**src/rtl/csa_accum_sequencer.sv**
```systemverilog
// ---------------------------------------------------------------------------
// csa_accum_sequencer
//
// Multi-operand accumulation controller built around a 3:2 carry-save stage.
// A job is opened with start/num_terms. Unsigned terms then arrive over a
// valid/ready stream, one per cycle at most. Each term is folded into a
// redundant (sum, carry) pair without any carry propagation. When the last
// term has been folded, a single carry-propagate add resolves the pair. The
// result is then offered on a valid/ready output until it is taken. The sum
// wraps modulo 2^ACC_W and there is no overflow flag.
//
// Ports
//   clk        in   1      clock, rising edge
//   rst_n      in   1      synchronous reset, active-low (aborts any job)
//   start      in   1      begin a job; only looked at while idle
//   num_terms  in   CNT_W  number of terms in the job, captured with start
//   in_valid   in   1      in_data carries a term
//   in_ready   out  1      a term is accepted this cycle if in_valid is high
//   in_data    in   IN_W   unsigned term, zero-extended to ACC_W
//   out_valid  out  1      out_data holds the job result
//   out_ready  in   1      consumer takes the result
//   out_data   out  ACC_W  sum of all terms of the job, mod 2^ACC_W
//   busy       out  1      a job is in progress (any state but IDLE)
// ---------------------------------------------------------------------------
module csa_accum_sequencer #(
  parameter int IN_W  = 12,
  parameter int ACC_W = 20,
  parameter int CNT_W = 5
) (
  input  logic             clk,
  input  logic             rst_n,
  input  logic             start,
  input  logic [CNT_W-1:0] num_terms,
  input  logic             in_valid,
  output logic             in_ready,
  input  logic [IN_W-1:0]  in_data,
  output logic             out_valid,
  input  logic             out_ready,
  output logic [ACC_W-1:0] out_data,
  output logic             busy
);

  typedef enum logic [1:0] {
    IDLE    = 2'd0,
    ACCUM   = 2'd1,
    RESOLVE = 2'd2,
    DONE    = 2'd3
  } state_t;

  state_t           r_state;
  logic [ACC_W-1:0] r_s;
  logic [ACC_W-1:0] r_c;
  logic [CNT_W-1:0] r_cnt;
  logic [ACC_W-1:0] r_out_data;
  logic             r_in_ready;
  logic             r_out_valid;
  logic             r_busy;

  logic [ACC_W-1:0] w_x;
  logic [ACC_W-1:0] w_s_next;
  logic [ACC_W-1:0] w_c_next;
  logic             w_accept;

  // 3:2 compressor, sum output: bitwise parity of the three operands.
  function automatic logic [ACC_W-1:0] csa_sum(
    input logic [ACC_W-1:0] a,
    input logic [ACC_W-1:0] b,
    input logic [ACC_W-1:0] x
  );
    return a ^ b ^ x;
  endfunction

  // 3:2 compressor, carry output: bitwise majority moved up one weight.
  // The majority bit of the top position is the carry-out of the ACC_W-bit
  // word, so it is discarded to keep the accumulation modulo 2^ACC_W.
  function automatic logic [ACC_W-1:0] csa_carry(
    input logic [ACC_W-1:0] a,
    input logic [ACC_W-1:0] b,
    input logic [ACC_W-1:0] x
  );
    logic [ACC_W-1:0] maj;
    maj = (a & b) | (a & x) | (b & x);
    return {maj[ACC_W-2:0], 1'b0};
  endfunction

  // Carry-propagate resolution of the redundant pair, wrapping modulo 2^ACC_W.
  function automatic logic [ACC_W-1:0] resolve_add(
    input logic [ACC_W-1:0] a,
    input logic [ACC_W-1:0] b
  );
    return a + b;
  endfunction

  assign w_x      = ACC_W'(in_data);
  assign w_accept = in_valid & r_in_ready;
  assign w_s_next = csa_sum(r_s, r_c, w_x);
  assign w_c_next = csa_carry(r_s, r_c, w_x);

  // Control and datapath registers.
  // in_ready, out_valid and busy are registered. They are set on the edge
  // that enters the state they describe, so they never glitch. Because only
  // ACCUM raises in_ready and only DONE raises out_valid, the two are never
  // high together.
  always_ff @(posedge clk) begin
    if (!rst_n) begin
      r_state     <= IDLE;
      r_s         <= '0;
      r_c         <= '0;
      r_cnt       <= '0;
      r_out_data  <= '0;
      r_in_ready  <= 1'b0;
      r_out_valid <= 1'b0;
      r_busy      <= 1'b0;
    end else begin
      case (r_state)
        IDLE: begin
          if (start) begin
            r_s    <= '0;
            r_c    <= '0;
            r_cnt  <= num_terms;
            r_busy <= 1'b1;
            // An empty job skips straight to resolving the cleared pair,
            // which produces a result of zero.
            if (num_terms != '0) begin
              r_state    <= ACCUM;
              r_in_ready <= 1'b1;
            end else begin
              r_state <= RESOLVE;
            end
          end
        end

        ACCUM: begin
          if (w_accept) begin
            r_s   <= w_s_next;
            r_c   <= w_c_next;
            r_cnt <= r_cnt - CNT_W'(1);
            if (r_cnt == CNT_W'(1)) begin
              r_state    <= RESOLVE;
              r_in_ready <= 1'b0;
            end
          end
        end

        RESOLVE: begin
          r_out_data  <= resolve_add(r_s, r_c);
          r_out_valid <= 1'b1;
          r_state     <= DONE;
        end

        DONE: begin
          // A start seen in this cycle is deliberately not acted on. The
          // block only samples start once it is back in IDLE.
          if (out_ready) begin
            r_out_valid <= 1'b0;
            r_busy      <= 1'b0;
            r_state     <= IDLE;
          end
        end

        default: begin
          r_state     <= IDLE;
          r_in_ready  <= 1'b0;
          r_out_valid <= 1'b0;
          r_busy      <= 1'b0;
        end
      endcase
    end
  end

  assign in_ready  = r_in_ready;
  assign out_valid = r_out_valid;
  assign out_data  = r_out_data;
  assign busy      = r_busy;

endmodule

```
**config.mk**
```make
export PLATFORM = ihp-sg13g2
export DESIGN_NAME = csa_accum_sequencer
export DESIGN_NICKNAME = d
export VERILOG_FILES = /design/src/rtl/csa_accum_sequencer.sv
export SDC_FILE = /design/constraint.sdc
export NUM_CORES = 1
export LEC_CHECK = 0
export BUFFER_PORTS_ARGS = -buffer_cell sg13g2_buf_2
export CORE_UTILIZATION = 35
export DETAILED_ROUTE_END_ITERATION = 8
export PLACE_DENSITY = 0.63
export SETUP_SLACK_MARGIN = 0.1
export SLEW_MARGIN = 20
export SYNTH_ARGS = -nofsm -noshare
export SYNTH_HDL_FRONTEND = slang
export SYNTH_SLANG_ARGS = --single-unit
```
**constraint.sdc**
```tcl
create_clock -name clk -period 4.65 [get_ports clk]
set_clock_uncertainty 0.15 [all_clocks]
set_input_delay 0.6975 -clock clk [delete_from_list [all_inputs] [get_ports clk]]
set_output_delay 0.6975 -clock clk [all_outputs]
set_load 0.005 [all_outputs]
```
==> qor.csv, run 1 <==
stage;metric;value;unit
run_status;run status;finished, violations left;
run_status;violations in the final reports;fanout limit;
clocking;Clock Path Buffers;2;
final_layout;Final Instance Area;9458;sq um
die;ports placed on the boundary;45;
worst_setup_path;Critical Path AT;2120;ps
power;internal power component;0.001382;W
routing;Final ANT Viol Nets;0;
placement;Placed Instance Area;8649;sq um
die;die area;35180;sq um
final_layout;sequential standard cell area;3380;sq um
worst_setup_path;Critical Setup Path Class;reg -> reg;
clocking;number of resized instances in the post-cts repair step;0;
power;proportion of power drawn by combinational gates;6.0;%
power;Net Switching;0.0002921;W
placement;number of input and output port buffers inserted;44;
timing;Total Negative Setup Slacks;0;ps
final_layout;share of post-route cells with drive strength above 1;10.62;%
synth;Avg Inst Size Synth;14.65;sq um
clocking;sinks on the clock net;69;
timing;worst-margin pin slew;394.9;ps
global_route;vias in the first global route;3885;
synth;Primary FF master, synth;sg13g2_dfrbpq_1;
timing;final-report setup violation count;0;
clocking;number of buffers inserted for hold repair after clock tree synthesis;0;
clocking;number of buffers added by the clock tree synthesis step;17;
worst_setup_path;beginning of the critical path;r_c[3]$_SDFFE_PN0P_;
power;register share of total power;49.8;%
worst_setup_path;slowest cell delay on critical path;320;ps
timing;Max Clk Rate;0.4765;GHz
routing;Metal4 wire length;275;um
routing;wl on Metal2;8193;um
worst_setup_path;cell breakdown of the critical path;buf_1, or2_1, and2_1, a221oi_1, a21oi_2, a21o_1, a221oi_1, nand3b_1, and3_1, o21ai_1, a21oi_1;
die;DIE HEIGHT;187.6;um
timing;max_slew headroom;84.25;%
routing;number of design rule violations left after detail routing;0;
timing;number of pins with negative max-slew slack in the final report;0;
placement;placed cell count;650;
global_route;pin count of the biggest net entering global routing;17;
worst_setup_path;crit-path leading delay family;compound AO/OA/AOI/OAI gates;
final_layout;Cell Count, Final, Fillers Out;678;
clocking;clock tree from TritonCTS;built;
synth;register area share after synthesis;41.50;%
clocking;number of H-tree levels;4;
die;placement row count;39;
routing;Vias/cell;5.637;
worst_setup_path;startpoint type of the worst setup path;flip-flop;
die;width of the die;187.6;um
timing;max-fanout violation count;1;
global_route;total global routing track utilization;6.005;%
worst_setup_path;required time of the critical path;4670;ps
power;fraction of power spent switching nets;17.45;%
worst_setup_path;Most common cell on crit path;sg13g2_a221oi_1;
final_layout;number of antenna cells inserted;0;
die;total number of tap cells;0;
final_layout;area used by multi-input combinational logic;3970;sq um
timing;Final Hold Fails;0;
placement;final estimated routing congestion in global placement;0.4942;
synth;synthesized cell area;8147;sq um
timing;crit share post-route;45.13;%
clocking;post-CTS repair timing setup buffer count;0;
routing;DRT Pass-1 Iters;4;
power;Peak VDD IR;0.004025;V
global_route;wire length of the first global-routing pass;24580;um
timing;RSZ-0062 raised after global routing;no;
final_layout;Fill cells;1426;
worst_setup_path;Worst Setup End Kind;flip-flop;
routing;DRC marker count from the first detailed-route iteration;183;
global_route;initial antenna violation count;0;
die;total core area;22430;sq um
hold_path;source of the worst hold timing path;out_data[7]$_SDFFE_PN0P_;
final_layout;area growth from synthesis to layout;16.10;%
clocking;clock-pin slew on the worst setup and hold paths;30;ps
die;starting utilization of the core area;36.32;%
global_route;final global-route overflow total;0;
synth;total of flip-flops plus latches after synthesis;69;
worst_setup_path;crit path max fanout;8;
routing;final routed wirelength across all metal layers;14840;um
timing;minimum clock period;2099;ps
placement;final HPWL from detailed placement;11400;um
clocking;clock root buffer;sg13g2_buf_8;
final_layout;# nets final;691;
worst_setup_path;critical register-to-register path startpoint;r_c[3]$_SDFFE_PN0P_;
power;clock group share of total power;44.2;%
timing;worst-case hold slack;142.4;ps
synth;Yosys Warn Count;1;
routing;Wirelength per Cell;21.89;um
hold_path;worst hold path type;reg -> reg;
routing;total number of vias;3822;
routing;Metal3 Routed Length;6375;um
worst_setup_path;master of the slowest instance on the critical path;sg13g2_a221oi_1;
job;Max Cap Viol;0;
power;leakage power total;845.8;nW
power;pwr dens;177.0;nW/um^2
clocking;clock latency on the worst-skew pair;310;ps
synth;post-synthesis instance total;556;
worst_setup_path;total buffers and inverters traversed by the critical path;1;
synth;number of different library cells in the post-synthesis netlist;36;
final_layout;post-route core utilization;42.17;%
==> synthesized netlist by cell type (12+ instances only) <==
cell type / n / area share, %
sg13g2_a221oi_1: 17 / 3.0
sg13g2_buf_1: 30 / 2.7
sg13g2_inv_1: 28 / 1.9
sg13g2_nand2b_1: 15 / 1.7
sg13g2_o21ai_1: 37 / 4.1
sg13g2_a21oi_1: 64 / 7.1
sg13g2_dfrbpq_1: 69 / 41
sg13g2_nor2_1: 82 / 7.3
sg13g2_a22oi_1: 27 / 3.6
sg13g2_nand3_1: 13 / 1.4
sg13g2_nand2_1: 43 / 3.8
sg13g2_xnor2_1: 33 / 5.9
sg13g2_nor3_1: 14 / 1.6
sg13g2_buf_8: 12 / 3.5
==> power groups by stage <==
stage               clock (W)  sequential [W]  combinational [W]
finish               0.000740        0.000834           0.000100
global route         0.000780        0.000835           0.000114
CTS                  0.000753        0.000834           0.000100
detailed placement          0        0.000841          0.0000994
global placement            0        0.000840          0.0000976
floorplan                   0        0.000836          0.0000705
==> layer usage <==
metal	global-route usage, %	share of wire, %
Metal4	0.1256	1.9
Metal5	0	0
Metal3	8.960	43
Metal2	15.72	55
==> area by class of cell <==
type	instances	area share (%)
multi-input cells	406	41.97
clock inverters	11	0.6330
clock buffers	17	7.922
repair buffers	77	6.752
tie cells	69	5.294
inverters	29	1.688
flip-flops and latches	69	35.74
==> cells by family (layout without fill, tap and decap cells) <==
group | after synthesis | count (layout) | share of synthesized area (%)
compound gates | 153 | 153 | 19.17
xor+xnor | 44 | 44 | 7.841
buf+inv | 80 | 134 | 9.689
flops | 69 | 69 | 41.50
mux | 4 | 4 | 0.8910
other cells | 1 | 69 | 0.08910
simple gates | 205 | 205 | 20.83
==> registers in the layout, indices dropped and copies added, names as in the netlist <==
| register | cells |
|---|---|
| r_cnt | 5 |
| r_c | 19 |
| out_data | 20 |
| r_state | 2 |
| in_ready | 1 |
| out_valid | 1 |
| busy | 1 |
| r_s | 20 |
==> worst min-delay path: cells and delay by family, from the launching register on <==
family | cells | cell delay [ps]
AO/OA/AOI/OAI | 1 | 50
flip-flops | 1 | 170
AND/OR/NAND/NOR | 1 | 30
==> per-stage QoR <==
step / setup slack, ps / power (W)
2_1_floorplan: 2873 / 0.0009070
3_3_place_gp: 2563 / 0.0009380
3_5_place_dp: 2495 / 0.0009404
4_1_cts: 2535 / 0.001687
5_1_grt: 2334 / 0.001730
6_report: 2551 / 0.001675
==> cell usage in the layout (no fill, tap or decap) <==
master and count:
sg13g2_buf_2 44, sg13g2_or3_1 1, sg13g2_nand2_1 43, sg13g2_a221oi_1 17, sg13g2_and2_1 9, sg13g2_inv_1 39
sg13g2_a21o_1 6, sg13g2_tiehi 69, sg13g2_nor2_2 1, sg13g2_nor3_1 14, sg13g2_nand4_1 1, sg13g2_and3_1 3
sg13g2_xnor2_1 33, sg13g2_nand2_2 1, sg13g2_buf_8 1, sg13g2_inv_2 1, sg13g2_dfrbpq_1 69, sg13g2_buf_1 33
sg13g2_or2_2 3, sg13g2_nor2_1 82, sg13g2_a21oi_1 64, sg13g2_o21ai_1 37, sg13g2_nor2b_1 5, sg13g2_or4_2 1
sg13g2_nand2b_1 15, sg13g2_nand3_1 13, sg13g2_nor4_1 5, sg13g2_a21oi_2 2, sg13g2_nand3b_1 3, sg13g2_buf_16 16
sg13g2_or3_2 2, sg13g2_a22oi_1 27, sg13g2_xor2_1 11, sg13g2_or2_1 3, sg13g2_mux2_1 4
==> final timing paths <==
path	to	slack, ps	depth (start not counted)
max	out_data[18]$_SDFFE_PN0P_	2550	11
min	out_data[7]$_SDFFE_PN0P_	140	2
min reg2reg	out_data[7]$_SDFFE_PN0P_	140	2
max reg2reg	out_data[18]$_SDFFE_PN0P_	2550	11
Power figures use the tool's default switching activity.
==> run 2: changes to the inputs <==
--- a/config.mk
+++ b/config.mk
@@ -5,10 +5,11 @@
 export SDC_FILE = /design/constraint.sdc
 export NUM_CORES = 1
 export LEC_CHECK = 0
+export ABC_AREA = 1
 export BUFFER_PORTS_ARGS = -buffer_cell sg13g2_buf_2
 export CORE_UTILIZATION = 35
 export DETAILED_ROUTE_END_ITERATION = 8
-export PLACE_DENSITY = 0.63
+export PLACE_DENSITY = 0.64
 export SETUP_SLACK_MARGIN = 0.1
 export SLEW_MARGIN = 20
 export SYNTH_ARGS = -nofsm -noshare
==> constraint.sdc (replaced) <==
create_clock -name clk -period 2.2 [get_ports clk]
set_clock_uncertainty 0.15 [all_clocks]
set_input_delay 0.33 -clock clk [delete_from_list [all_inputs] [get_ports clk]]
set_output_delay 0.33 -clock clk [all_outputs]
set_load 0.005 [all_outputs]
==> run 2 against run 1 <==
  * The flow still finishes with violations (fanout limit)
  * First-iteration DRC count fell by 2.2%
  * Clock-buffer cell count is the same
  * Fmax rose by 5.5%
  * Register-to-register slack lost 2300 ps
==> qor.csv, run 2 <==
stage;metric;value;unit;change
timing;max-fanout violation count;1;;unchanged
timing;number of pins with negative max-slew slack in the final report;0;;unchanged
routing;Final ANT Viol Nets;0;;unchanged
final_layout;share of post-route cells with drive strength above 1;16.93;%;+6.3 points
timing;worst-margin pin slew;310.2;ps;-84.70 ps
power;Net Switching;0.0006549;W;+120%
final_layout;highest-count cells in the layout ignoring fill and taps;sg13g2_nand2_1 (73), sg13g2_tiehi (69), sg13g2_a21oi_1 (66), sg13g2_dfrbpq_1 (65), sg13g2_inv_1 (49);;
clocking;clock latency on the worst-skew pair;290;ps;-20 ps
die;placement row count;37;;-5.1%
timing;RSZ-0062 raised after global routing;yes;;
synth;synthesized cell area;7022;sq um;-14%
synth;post-synthesis instance total;480;;-14%
global_route;vias in the first global route;3447;;-11%
timing;Max Clk Rate;0.5028;GHz;+5.5%
final_layout;area growth from synthesis to layout;25.99;%;
timing;worst-case hold slack;87.85;ps;-54.54 ps
power;clock group share of total power;42.6;%;-1.6 points
die;total core area;19740;sq um;-12%
placement;number of input and output port buffers inserted;44;;unchanged
routing;DRT Pass-1 Iters;4;;unchanged
final_layout;sequential standard cell area;3387;sq um;+0.21%
clocking;Clock Path Buffers;2;;unchanged
clocking;number of H-tree levels;4;;unchanged
die;starting utilization of the core area;35.58;%;-0.74 points
worst_setup_path;startpoint type of the worst setup path;flip-flop;;
final_layout;post-route core utilization;44.82;%;+2.7 points
timing;max_slew headroom;87.63;%;+3.4 points
final_layout;number of antenna cells inserted;0;;unchanged
job;Max Cap Viol;0;;unchanged
timing;minimum clock period;1989;ps;-109.7 ps
clocking;number of buffers added by the clock tree synthesis step;17;;unchanged
routing;DRC marker count from the first detailed-route iteration;179;;-2.2%
die;die area;31200;sq um;-11%
clocking;number of buffers inserted for hold repair after clock tree synthesis;0;;unchanged
final_layout;Cell Count, Final, Fillers Out;638;;-5.9%
die;total number of tap cells;0;;unchanged
placement;final HPWL from detailed placement;9604;um;-16%
placement;placed cell count;601;;-7.5%
timing;Total Negative Setup Slacks;0;ps;unchanged
synth;Avg Inst Size Synth;14.63;sq um;-0.16%
synth;area fraction of the dominant cell type after synthesis;48.14;%;+6.6 points
global_route;initial antenna violation count;0;;unchanged
timing;final-report setup violation count;0;;unchanged
final_layout;Fill cells;1215;;-15%
power;internal power component;0.003001;W;+120%
die;DIE HEIGHT;176.6;um;-5.8%
worst_setup_path;required time of the critical path;2220;ps;-2450 ps
clocking;clock-pin slew on the worst setup and hold paths;30;ps;about the same
placement;final estimated routing congestion in global placement;0.4591;;-7.1%
global_route;wire length of the first global-routing pass;20330;um;-17%
synth;total of flip-flops plus latches after synthesis;69;;unchanged
final_layout;area used by multi-input combinational logic;3208;sq um;-19%
synth;Yosys Warn Count;1;;unchanged
global_route;final global-route overflow total;0;;unchanged
worst_setup_path;Worst Setup End Kind;flip-flop;;
power;Peak VDD IR;0.007847;V;+95%
die;width of the die;176.6;um;-5.8%
synth;number of different library cells in the post-synthesis netlist;33;;-8.3%
power;total power after layout;0.003656;W;+120%
run_status;violations in the final reports;fanout limit;;
global_route;total global routing track utilization;5.663;%;-0.34 points
power;leakage power total;721.9;nW;-15%
power;register share of total power;49.9;%;about the same
routing;Wirelength per Cell;19.42;um;-11%
synth;register area share after synthesis;48.14;%;+6.6 points
clocking;clock root buffer;sg13g2_buf_8;;
power;pwr dens;413.3;nW/um^2;+130%
final_layout;# nets final;651;;-5.8%
routing;Vias/cell;5.307;;-5.9%
synth;leading post-synthesis cells by instance count;sg13g2_nand2_1 (73), sg13g2_dfrbpq_1 (69), sg13g2_a21oi_1 (66), sg13g2_nor2_1 (45), sg13g2_inv_1 (38);;
routing;total number of vias;3386;;-11%
run_status;run status;finished, violations left;;
hold_path;worst hold path type;in -> reg;;
routing;number of design rule violations left after detail routing;0;;unchanged
synth;post-synthesis cell type with the largest combined area;sg13g2_dfrbpq_1;;
routing;final routed wirelength across all metal layers;12390;um;-17%
final_layout;leading cell type in the layout, fill and taps excluded;sg13g2_nand2_1;;
worst_setup_path;Critical Path AT;2010;ps;-110 ps
clocking;sinks on the clock net;69;;unchanged
timing;Final Hold Fails;0;;unchanged
timing;crit share post-route;90.40;%;+45 points
power;fraction of power spent switching nets;17.91;%;+0.46 points
synth;Synth area leaders;sg13g2_dfrbpq_1 (48%), sg13g2_a21oi_1 (8.5%), sg13g2_nand2_1 (7.5%);;
synth;Primary FF master, synth;sg13g2_dfrbpq_1;;
worst_setup_path;crit path max fanout;4;;-4
synth;most frequent cell after synthesis;sg13g2_nand2_1;;
die;ports placed on the boundary;45;;unchanged
global_route;pin count of the biggest net entering global routing;17;;unchanged
worst_setup_path;Critical Setup Path Class;reg -> reg;;
clocking;clock tree from TritonCTS;built;;
power;proportion of power drawn by combinational gates;7.6;%;+1.6 points
[run 2: changes by cell type in the layout (fill, tap and decap cells not counted), sizes merged, moves of 7 or more]
cell | before | now
a22oi | 27 | 13
xnor2 | 33 | 24
nor2 | 83 | 49
xor2 | 11 | 3
nand2 | 44 | 96
a221oi | 17 | 3
inv | 40 | 54
buf | 94 | 101
[run 2: what timing repair did]
action | 4_1_cts | 5_1_grt
setup buffers | 0 | 9
resized for setup | 0 | 5
setup endpoints to repair | 0 | 5
[run 2: layout make-up]
type,count,area share [%]
Clock inverter,11,0.6768
Tie cell,69,5.660
Inverter,43,2.789
Clock buffer,17,8.470
Multi-Input combinational cell,345,36.26
Timing Repair Buffer,84,7.855
Sequential cell,69,38.29
[run 2: power by group through the flow]
stage	clock, W	sequential [W]	combinational, W
CTS	0.00158	0.00182	0.000277
detailed placement	0	0.00184	0.000275
global placement	0	0.00184	0.000269
finish	0.00156	0.00182	0.000276
floorplan	0	0.00183	0.000173
global route	0.00164	0.00183	0.000315
[run 2: stage by stage]
step	area (sq um)	setup slack, ps
after detailed placement	7962	153.9
final	8847	211.2
after floorplan	7515	372.5
after global routing	8847	24.52
after CTS	8771	152.2
after global placement	7962	201.7
[run 2: worst max-delay path, cell delays in order, from the launching register on]
cell and delay (ps):
sg13g2_dfrbpq_2 190, sg13g2_nand2_2 80, sg13g2_o21ai_1 150, sg13g2_nand2_2 80
sg13g2_nand2_2 40, sg13g2_nand2_2 50, sg13g2_nand2_2 40, sg13g2_nand2_2 50
sg13g2_nand3_1 60, sg13g2_nand3_1 110, sg13g2_nand2_2 60, sg13g2_nand2_2 50
sg13g2_nand2_2 60, sg13g2_nand2_2 60, sg13g2_nand2_2 40, sg13g2_nand2_2 50
sg13g2_nand2_2 40, sg13g2_nand4_1 120, sg13g2_nand3_1 110, sg13g2_nand2_2 70
sg13g2_nand2_2 40, sg13g2_nand2_2 40, sg13g2_nor2b_2 90, sg13g2_nor2b_2 40
[run 2: path summary, 6_finish.rpt]
path | from | to | slack [ps] | cells past startpoint
min | in_data[0] | r_s[0]$_SDFFE_PN0P_ | 90 | 3
min reg2reg | out_valid$_SDFFE_PN0P_ | out_valid$_SDFFE_PN0P_ | 160 | 2
max reg2reg | r_s[1]$_SDFFE_PN0P_ | out_data[19]$_SDFFE_PN0P_ | 210 | 23
max | r_s[1]$_SDFFE_PN0P_ | out_data[19]$_SDFFE_PN0P_ | 210 | 23
[run 2: cell families (layout without fill, tap and decap cells)]
kind of cell	count (synthesis)	after routing	synth area share (%)
flops	69	69	48.14
compound gates	120	120	16.35
simple gates	198	198	23.70
xor+xnor	27	27	5.582
other cells	1	69	0.1034
buf+inv	65	155	6.124
[run 2: routing by layer]
metal | track usage [%] | wire length (um) | vias to the layer above
Metal3 | 8.861 | 5237 | 39
Metal4 | 0 | 131 | 2
Metal5 | 0 | 7 | -
Metal2 | 14.39 | 7016 | 1479
Metal1 | - | - | 1866
==> run 3: changes to the inputs <==
--- a/config.mk
+++ b/config.mk
@@ -7,9 +7,11 @@
 export LEC_CHECK = 0
 export ABC_AREA = 1
 export BUFFER_PORTS_ARGS = -buffer_cell sg13g2_buf_2
+export CELL_PAD_IN_SITES_DETAIL_PLACEMENT = 1
+export CELL_PAD_IN_SITES_GLOBAL_PLACEMENT = 1
 export CORE_UTILIZATION = 35
 export DETAILED_ROUTE_END_ITERATION = 8
-export PLACE_DENSITY = 0.64
+export PLACE_DENSITY = 0.75
 export SETUP_SLACK_MARGIN = 0.1
 export SLEW_MARGIN = 20
 export SYNTH_ARGS = -nofsm -noshare
==> run 3 against run 2 <==
  * The run ends with fanout limit, setup timing unresolved
  * Largest power group unchanged
  * Clock power hardly changed
  * Sequential cell count is the same
  * Sequential share of layout area is 0.80 points lower
  * Wire length up 21%
  * Die area unchanged
  * Cell count is 3.4% higher
  * Via count up 4.0%
  * Clock-buffer cell count did not move
  * Register-to-register slack got worse by 230 ps
  * Highest routed layer unchanged
  * First-iteration DRC count fell by 22%
  * Global-route usage rose by 0.93 points
==> qor.csv, run 3 (synthesized netlist as in run 2, its figures left out) <==
stage;metric;value;unit;change
power;leakage power total;646.7;nW;-10%
final_layout;area growth from synthesis to layout;28.81;%;
worst_setup_path;crit path max fanout;3;;-1
routing;final routed wirelength across all metal layers;14990;um;+21%
placement;final HPWL from detailed placement;10840;um;+13%
final_layout;# nets final;673;;+3.4%
clocking;number of buffers inserted for hold repair after clock tree synthesis;0;;unchanged
timing;max_slew headroom;86.28;%;-1.4 points
die;die area;31200;sq um;unchanged
die;width of the die;176.6;um;unchanged
timing;worst path setup slack after routing;-21.09;ps;-232.2 ps
clocking;number of H-tree levels;4;;unchanged
timing;minimum clock period;2221;ps;+232.2 ps
power;pwr dens;406.5;nW/um^2;-1.6%
worst_setup_path;startpoint type of the worst setup path;flip-flop;;
worst_setup_path;required time of the critical path;2220;ps;about the same
power;Peak VDD IR;0.005364;V;-32%
global_route;total global routing track utilization;6.597;%;+0.93 points
global_route;initial antenna violation count;0;;unchanged
clocking;number of buffers added by the clock tree synthesis step;17;;unchanged
die;total core area;19740;sq um;unchanged
final_layout;number of antenna cells inserted;0;;unchanged
timing;crit share post-route;101.0;%;+11 points
timing;final-report setup violation count;1;;+1
placement;final estimated routing congestion in global placement;0.4720;;+2.8%
die;starting utilization of the core area;35.58;%;unchanged
timing;RSZ-0062 raised after global routing;yes;;
worst_setup_path;Worst Setup End Kind;flip-flop;;
timing;Max Clk Rate;0.4502;GHz;-10%
routing;DRC marker count from the first detailed-route iteration;140;;-22%
final_layout;share of post-route cells with drive strength above 1;18.33;%;+1.4 points
timing;Final Hold Fails;0;;unchanged
clocking;clock latency on the worst-skew pair;300;ps;about the same
worst_setup_path;FF-to-FF path depth;25;;+8.7%
run_status;run status;finished, violations left;;
final_layout;highest-count cells in the layout ignoring fill and taps;sg13g2_nand2_1 (69), sg13g2_tiehi (69), sg13g2_a21oi_1 (66), sg13g2_dfrbpq_1 (63), sg13g2_buf_1 (53);;
run_status;violations in the final reports;fanout limit, setup timing;;
die;DIE HEIGHT;176.6;um;unchanged
global_route;wire length of the first global-routing pass;23520;um;+16%
routing;total number of vias;3521;;+4.0%
die;ports placed on the boundary;45;;unchanged
clocking;sinks on the clock net;69;;unchanged
worst_setup_path;Critical Setup Path Class;reg -> reg;;
worst_setup_path;beginning of the critical path;r_s[1]$_SDFFE_PN0P_;;
placement;placed cell count;602;;+0.17%
die;placement row count;37;;unchanged
worst_setup_path;Critical Path AT;2240;ps;+230 ps
final_layout;Cell Count, Final, Fillers Out;660;;+3.4%
placement;Placed Instance Area;7974;sq um;+0.16%
job;Max Cap Viol;0;;unchanged
placement;number of input and output port buffers inserted;44;;unchanged
clocking;clock root buffer;sg13g2_buf_8;;
routing;Final ANT Viol Nets;0;;unchanged
routing;number of design rule violations left after detail routing;0;;unchanged
routing;DRT Pass-1 Iters;4;;unchanged
global_route;pin count of the biggest net entering global routing;17;;unchanged
die;total number of tap cells;0;;unchanged
final_layout;Final Instance Area;9045;sq um;+2.2%
routing;Wirelength per Cell;22.70;um;+17%
global_route;final global-route overflow total;0;;unchanged
hold_path;number of stages on the worst hold path;3;;unchanged
routing;Vias/cell;5.335;;+0.52%
global_route;vias in the first global route;3685;;+6.9%
worst_setup_path;critical register-to-register path startpoint;r_s[1]$_SDFFE_PN0P_;;
timing;number of pins with negative max-slew slack in the final report;0;;unchanged
clocking;clock tree from TritonCTS;built;;
clocking;Clock Path Buffers;2;;unchanged
placement;worst setup slack before clock tree synthesis;124.3;ps;-29.66 ps
hold_path;worst hold path type;in -> reg;;
final_layout;Fill cells;1439;;+18%
clocking;clock-pin slew on the worst setup and hold paths;30;ps;about the same
timing;max-fanout violation count;1;;unchanged
hold_path;source of the worst hold timing path;rst_n;;
timing;worst-margin pin slew;344.1;ps;+33.91 ps
-- run 3: cell count changes in the layout (fill, tap and decap cells not counted), sizes merged --
| cell | before | now |
|---|---|---|
| buf | 101 | 123 |
-- run 3: stage by stage --
step	hold slack [ps]	TNS (ps)	power (W)	utilization (%)
3_3_place_gp	137.2	0	0.002110	40.40
2_1_floorplan	124.5	0	0.002006	-
6_report	99.03	-21.09	0.003677	45.83
3_5_place_dp	150.7	0	0.002121	40.40
4_1_cts	87.29	0	0.003695	45.09
5_1_grt	98.49	-415.7	0.003804	45.83
-- run 3: area by class of cell --
type	count	area [sq um]	share of cell area, %
clock buffers	17	749.3	8.285
clock inverters	11	59.88	0.6620
inverters	43	246.8	2.728
multi-input cells	345	3226	35.67
flip-flops and latches	69	3391	37.49
tie cells	69	500.8	5.537
repair buffers	106	870.9	9.629
-- run 3: final timing paths --
| path | end | slack, ps |
|---|---|---|
| max | out_data[7]$_SDFFE_PN0P_ | -20 |
| min | out_data[5]$_SDFFE_PN0P_ | 100 |
| max reg2reg | out_data[7]$_SDFFE_PN0P_ | -20 |
| min reg2reg | out_valid$_SDFFE_PN0P_ | 160 |
-- run 3: power by group --
| part | internal [W] | total [W] | switching (W) |
|---|---|---|---|
| clock network | 0.00110 | 0.00157 | 0.000464 |
| logic | 0.000106 | 0.000285 | 0.000179 |
| registers | 0.00180 | 0.00183 | 0.0000298 |
| total | 0.00300 | 0.00368 | 0.000673 |
-- run 3: routing by layer --
metal	up-vias	global-route usage [%]	wire length, um
Metal1	1911	-	-
Metal2	1580	17.75	9010
Metal3	28	9.565	5882
Metal4	2	0	86
Metal5	-	0	7
-- run 3: timing repair --
item                                    CTS  global route
endpoints found under the hold margin     0             0
endpoints found under the setup margin    2             4
pin swaps                                 2             8
cloned                                    0             0
gates resized for setup                   0            18
setup buffers                            16            14
-- run 3: critical path: stages, from the launching register on --
cell and delay [ps]:
sg13g2_dfrbpq_2 190, sg13g2_nand2_2 70, sg13g2_o21ai_1 170, sg13g2_nand2_2 90, sg13g2_nand2_2 50, sg13g2_nand2_2 50, sg13g2_nand2_2 40, sg13g2_nand2_2 50
sg13g2_nand3_1 50, sg13g2_nand3_1 100, sg13g2_buf_1 100, sg13g2_buf_2 80, sg13g2_buf_2 70, sg13g2_buf_1 60, sg13g2_buf_1 60, sg13g2_buf_1 60
sg13g2_buf_2 70, sg13g2_buf_1 60, sg13g2_buf_2 70, sg13g2_buf_1 70, sg13g2_buf_1 70, sg13g2_buf_1 70, sg13g2_buf_1 60, sg13g2_buf_2 80
sg13g2_nand2b_1 40, sg13g2_a21oi_1 50
